--- config.mk ---
export PLATFORM = asap7
export DESIGN_NAME = mem_port_arbiter
export DESIGN_NICKNAME = d
export VERILOG_FILES = /design/src/rtl/mem_port_arbiter.sv
export SDC_FILE = /design/constraint.sdc
export NUM_CORES = 1
export LEC_CHECK = 0
export BUFFER_PORTS_ARGS = -buffer_cell BUFx2_ASAP7_75t_R
export CAP_MARGIN = 20
export CORE_AREA = 2 2 13.3 13.5
export CORNER = BC
export DETAILED_ROUTE_END_ITERATION = 6
export DIE_AREA = 0 0 15.3 15.5
export PLACE_DENSITY = 0.72
export SYNTH_ARGS = -nofsm -noshare
export SYNTH_HDL_FRONTEND = slang
export SYNTH_SLANG_ARGS = --single-unit
--- constraint.sdc ---
# times in ps, capacitances in fF
create_clock -name clk -period 180 [get_ports clk]
set_input_delay 18 -clock clk [delete_from_list [all_inputs] [get_ports clk]]
set_output_delay 18 -clock clk [all_outputs]
set_load 0.5 [all_outputs]
--- src/rtl/mem_port_arbiter.sv ---
// mem_port_arbiter: round-robin arbiter giving two requesters one-at-a-time access
// to a single long-latency memory, with a per-transaction timeout.
module mem_port_arbiter #(
    parameter int data_width = 16,
    parameter int addr_width = 16,
    parameter int TIMEOUT    = 16
) (
    input  logic                  clk,
    input  logic                  reset,
    input  logic                  req0,
    input  logic                  req1,
    input  logic [addr_width-1:0] addr0,
    input  logic [addr_width-1:0] addr1,
    input  logic                  we0,
    input  logic                  we1,
    input  logic [data_width-1:0] wdata0,
    input  logic [data_width-1:0] wdata1,
    output logic                  ready0,
    output logic                  ready1,
    output logic [data_width-1:0] rdata0,
    output logic [data_width-1:0] rdata1,
    output logic [addr_width-1:0] mem_address,
    output logic                  mem_we,
    output logic [data_width-1:0] mem_data_write,
    input  logic                  mem_service_ready,
    input  logic [data_width-1:0] mem_data_read,
    output logic                  timeout_err
);
    localparam int CW = $clog2(TIMEOUT) + 1;
    typedef enum logic [1:0] {IDLE, BUSY, RESP} state_t;
    state_t state, state_next;
    logic id, we_q, last_served, winner, grant, abort, capture;
    logic [CW-1:0] cnt;
    logic [data_width-1:0] rd_val;

    always_comb begin
        winner     = (req0 && req1) ? !last_served : req1;
        grant      = state == IDLE && (req0 || req1);
        abort      = state == BUSY && !mem_service_ready && cnt == CW'(TIMEOUT - 1);
        capture    = abort || (state == BUSY && mem_service_ready && !we_q);
        rd_val     = abort ? '0 : mem_data_read;
        state_next = grant ? BUSY :
                     (state == BUSY && (mem_service_ready || abort)) ? RESP :
                     state == BUSY ? BUSY : IDLE;
    end

    assign ready0 = state == RESP && !id;
    assign ready1 = state == RESP && id;
    assign mem_we = state == BUSY && we_q;

    always_ff @(posedge clk or negedge reset)
        if (!reset) state <= IDLE;
        else        state <= state_next;

    // Memory-side address/data are only loaded at grant so the memory never sees them move mid-access
    always_ff @(posedge clk or negedge reset) begin
        if (!reset) begin
            id             <= 1'b0;
            we_q           <= 1'b0;
            last_served    <= 1'b1;
            cnt            <= '0;
            mem_address    <= '0;
            mem_data_write <= '0;
            rdata0         <= '0;
            rdata1         <= '0;
            timeout_err    <= 1'b0;
        end else begin
            if (grant) begin
                id             <= winner;
                last_served    <= winner;
                cnt            <= '0;
                mem_address    <= winner ? addr1 : addr0;
                we_q           <= winner ? we1 : we0;
                mem_data_write <= winner ? wdata1 : wdata0;
            end
            if (state == BUSY) cnt <= cnt + 1'b1;
            if (capture && !id) rdata0 <= rd_val;
            if (capture && id) rdata1 <= rd_val;
            if (abort) timeout_err <= 1'b1;
        end
    end
endmodule
==> results.cfg <==
[detailed_routing]
wl_m3_um = 806
detail_route.iter0.violations = 138
dr.pass1.iters = 3
wire_per_inst_um = 2.05
ant_nets = 0
wirelength_um = 1590
wl_m4_um = 147
wl_m2_um = 483
post_drt_via_cell_ratio = 6.48
drcViolationCount = 0
routed-via-count = 4999

[cells_and_area]
final_area_um2 = 81.5
finish.utilization_pct = 64.0
drive_above_1_share_pct = 49.7
fill_cells = 646
fin_nets = 771
n_antenna_cell = 0
fin_cells = 772
syn_to_final_growth_pct = 46.9

[cts]
tritoncts = done
clockBufferDepth = 2
cts.reportedPaths.clkPinSlew_ps = 19
root_buffer = BUFx4
clkSinkCount = 75
htreeDepth = 3
insertion_delay_ps = 47
cts-buffers-inserted = 9

[power_and_ir_drop]
p_leak_nw = 34.7
total_power_mw = 3.14
p_per_area_nw_per_um2 = 38500
vdd_drop_max_mv = 19.9

[floorplan]
pin_count = 155
fp.dieH_um = 15.5
dieArea_um2 = 237
initial_core_util_pct = 43.6
core_area_um2 = 127
die_w_um = 15.3
rows = 42

[timing]
hold_viol_final = 0
fin_crit_ps = 175
worstMarginPinSlew_ps = 72.1
max-slew-margin-rel_pct = 77.5
setup_slack_ps = 5.49
final.period_utilization_pct = 96.9
clock_skew_ps = 3.25
tns_ps = 0
hold_ws_ps = 2.61
max_freq_ghz = 5.73
slew_violations = 0
setup_viol = 0

[synthesis]
yosys_register_bits = 75
syn_area_per_cell_um2 = 0.159
synth_top_area_cell = DFFASRHQNx1
synth-seq-area-share_pct = 51.2
syn_inst = 348
ys_top_cells_by_area = DFFASRHQNx1, AOI211x1, OA211x2
synth_top_area_share_pct = 51.2
synth_cell_type_count = 23
syn_area_um2 = 55.5
ys.warnings.count = 1

[global_route]
grt_max_degree = 33
grt_pass1_wl_um = 2490
overflow = 0
grt_pass1_vias = 4843
grtUsageTotal_pct = 8.16

[hold_path]
hold_class = input port to flop
hp-start = mem_service_ready

[worst_setup_path]
end_kind = flop
worstPathArrival_ps = 215
required_ps = 220
cp_max_fo = 31
rr_startpoint = state[0]$_DFF_PN0_
cp-start-kind = flop
crit_type = flop to flop
worstSetupStartpoint = state[0]$_DFF_PN0_

[status]
status = complete, no violations

[placed_design]
placed_area_um2 = 72.1
port_buffers = 154
dp_hpwl_um = 1160
place.gp.congestion = 0.573
place_ws_ps = 15.6
dp.cells = 651

[job]
drv_cap = 0
metal layers:
layer	vias to the layer above	track usage [%]	part of all wire (%)
M5	0	4.60	9.3
M6	0	0	0
M7	-	0	0
M4	128	2.79	9.3
M3	352	17.3	51
M1	1833	-	-
M2	2686	15.2	30
cell usage in the layout (no fill, tap or decap), types with 3 or more instances in the layout:
| master | count |
|---|---|
| OA21x2 | 4 |
| AO32x1 | 32 |
| AOI211x1 | 33 |
| INVx1 | 72 |
| DFFASRHQNx1 | 75 |
| OA211x2 | 34 |
| TIEHIx1 | 75 |
| AO21x1 | 6 |
| AND3x1 | 3 |
| BUFx6f | 6 |
| OAI21x1 | 7 |
| NOR2x1 | 5 |
| BUFx3 | 15 |
| BUFx2 | 259 |
| AOI21x1 | 33 |
| BUFx4 | 9 |
path summary, 6_finish.rpt:
kind | to | slack (ps) | depth (start not counted)
max | mem_address[12]$_DFFE_PN0P_ | 5 | 5
min | timeout_err$_DFFE_PN0P_ | 3 | 4
max reg2reg | mem_address[12]$_DFFE_PN0P_ | 5 | 5
min reg2reg | timeout_err$_DFFE_PN0P_ | 38 | 1
max in group asynchronous | mem_data_write[10]$_DFFE_PN0P_ | 130 | 5
min in group asynchronous | last_served$_DFFE_PN1P_ | 15 | 5
state kept, by name, indices dropped and copies added (netlist names):
register / count
last_served: 1
state: 2
rdata1: 16
timeout_err: 1
rdata0: 16
we_q: 1
mem_data_write: 16
cnt: 5
mem_address: 16
id: 1
kinds of logic (layout without fill, tap and decap cells):
| kind of cell | Yosys count | after routing | share of synthesized area (%) |
|---|---|---|---|
| AO/OA/AOI/OAI | 149 | 149 | 34.4 |
| flip-flops | 75 | 75 | 51.2 |
| AND/OR/NAND/NOR | 22 | 22 | 4.34 |
| other | 1 | 75 | 0.0788 |
| buffers and inverters | 101 | 367 | 9.98 |
cell usage after synthesis, drive strengths merged:
cell type / n
AND2: 2
AND3: 5
AO21: 6
AO32: 32
AOI21: 33
AOI211: 33
BUF: 29
DFFASRHQN: 75
INV: 72
NAND2: 3
NOR2: 5
NOR3: 1
OA21: 4
OA211: 34
OAI21: 7
OR2: 1
OR3: 3
OR4: 2
TIEHI: 1
repair_timing:
item,CTS,global route
endpoints found under the setup margin,1,2
setup buffers,0,1
gates cloned,0,0
pin swaps,0,1
hold endpoints to repair,91,0
resized for setup,1,0
hold buffers,105,0
final cells by class:
class | instances | area, um2 | share of cell area (%)
clock buffer | 10 | 1.15 | 1.41
clock inverter | 5 | 0.437 | 0.537
inverter | 72 | 3.15 | 3.86
multi-input combinational | 171 | 21.5 | 26.4
sequential | 75 | 28.4 | 34.9
tap | 84 | 2.45 | 3.00
tie | 75 | 3.28 | 4.02
timing repair buffer | 280 | 21.1 | 25.8
power by group:
group	switching [mW]	leakage, nW	internal (mW)	total (mW)
combinational	0.760	24.7	0.724	1.48
sequential	0.179	8.76	1.06	1.24
clock	0.235	1.24	0.175	0.410
total	1.17	34.7	1.96	3.14
worst max-delay path, cell delays in order, from the launching register on:
cell and delay, ps:
DFFASRHQNx1 44, INVx1 20, OR3x2 35, BUFx6f 25
AOI211x1 21, AOI21x1 9
Power figures use the tool's default switching activity.
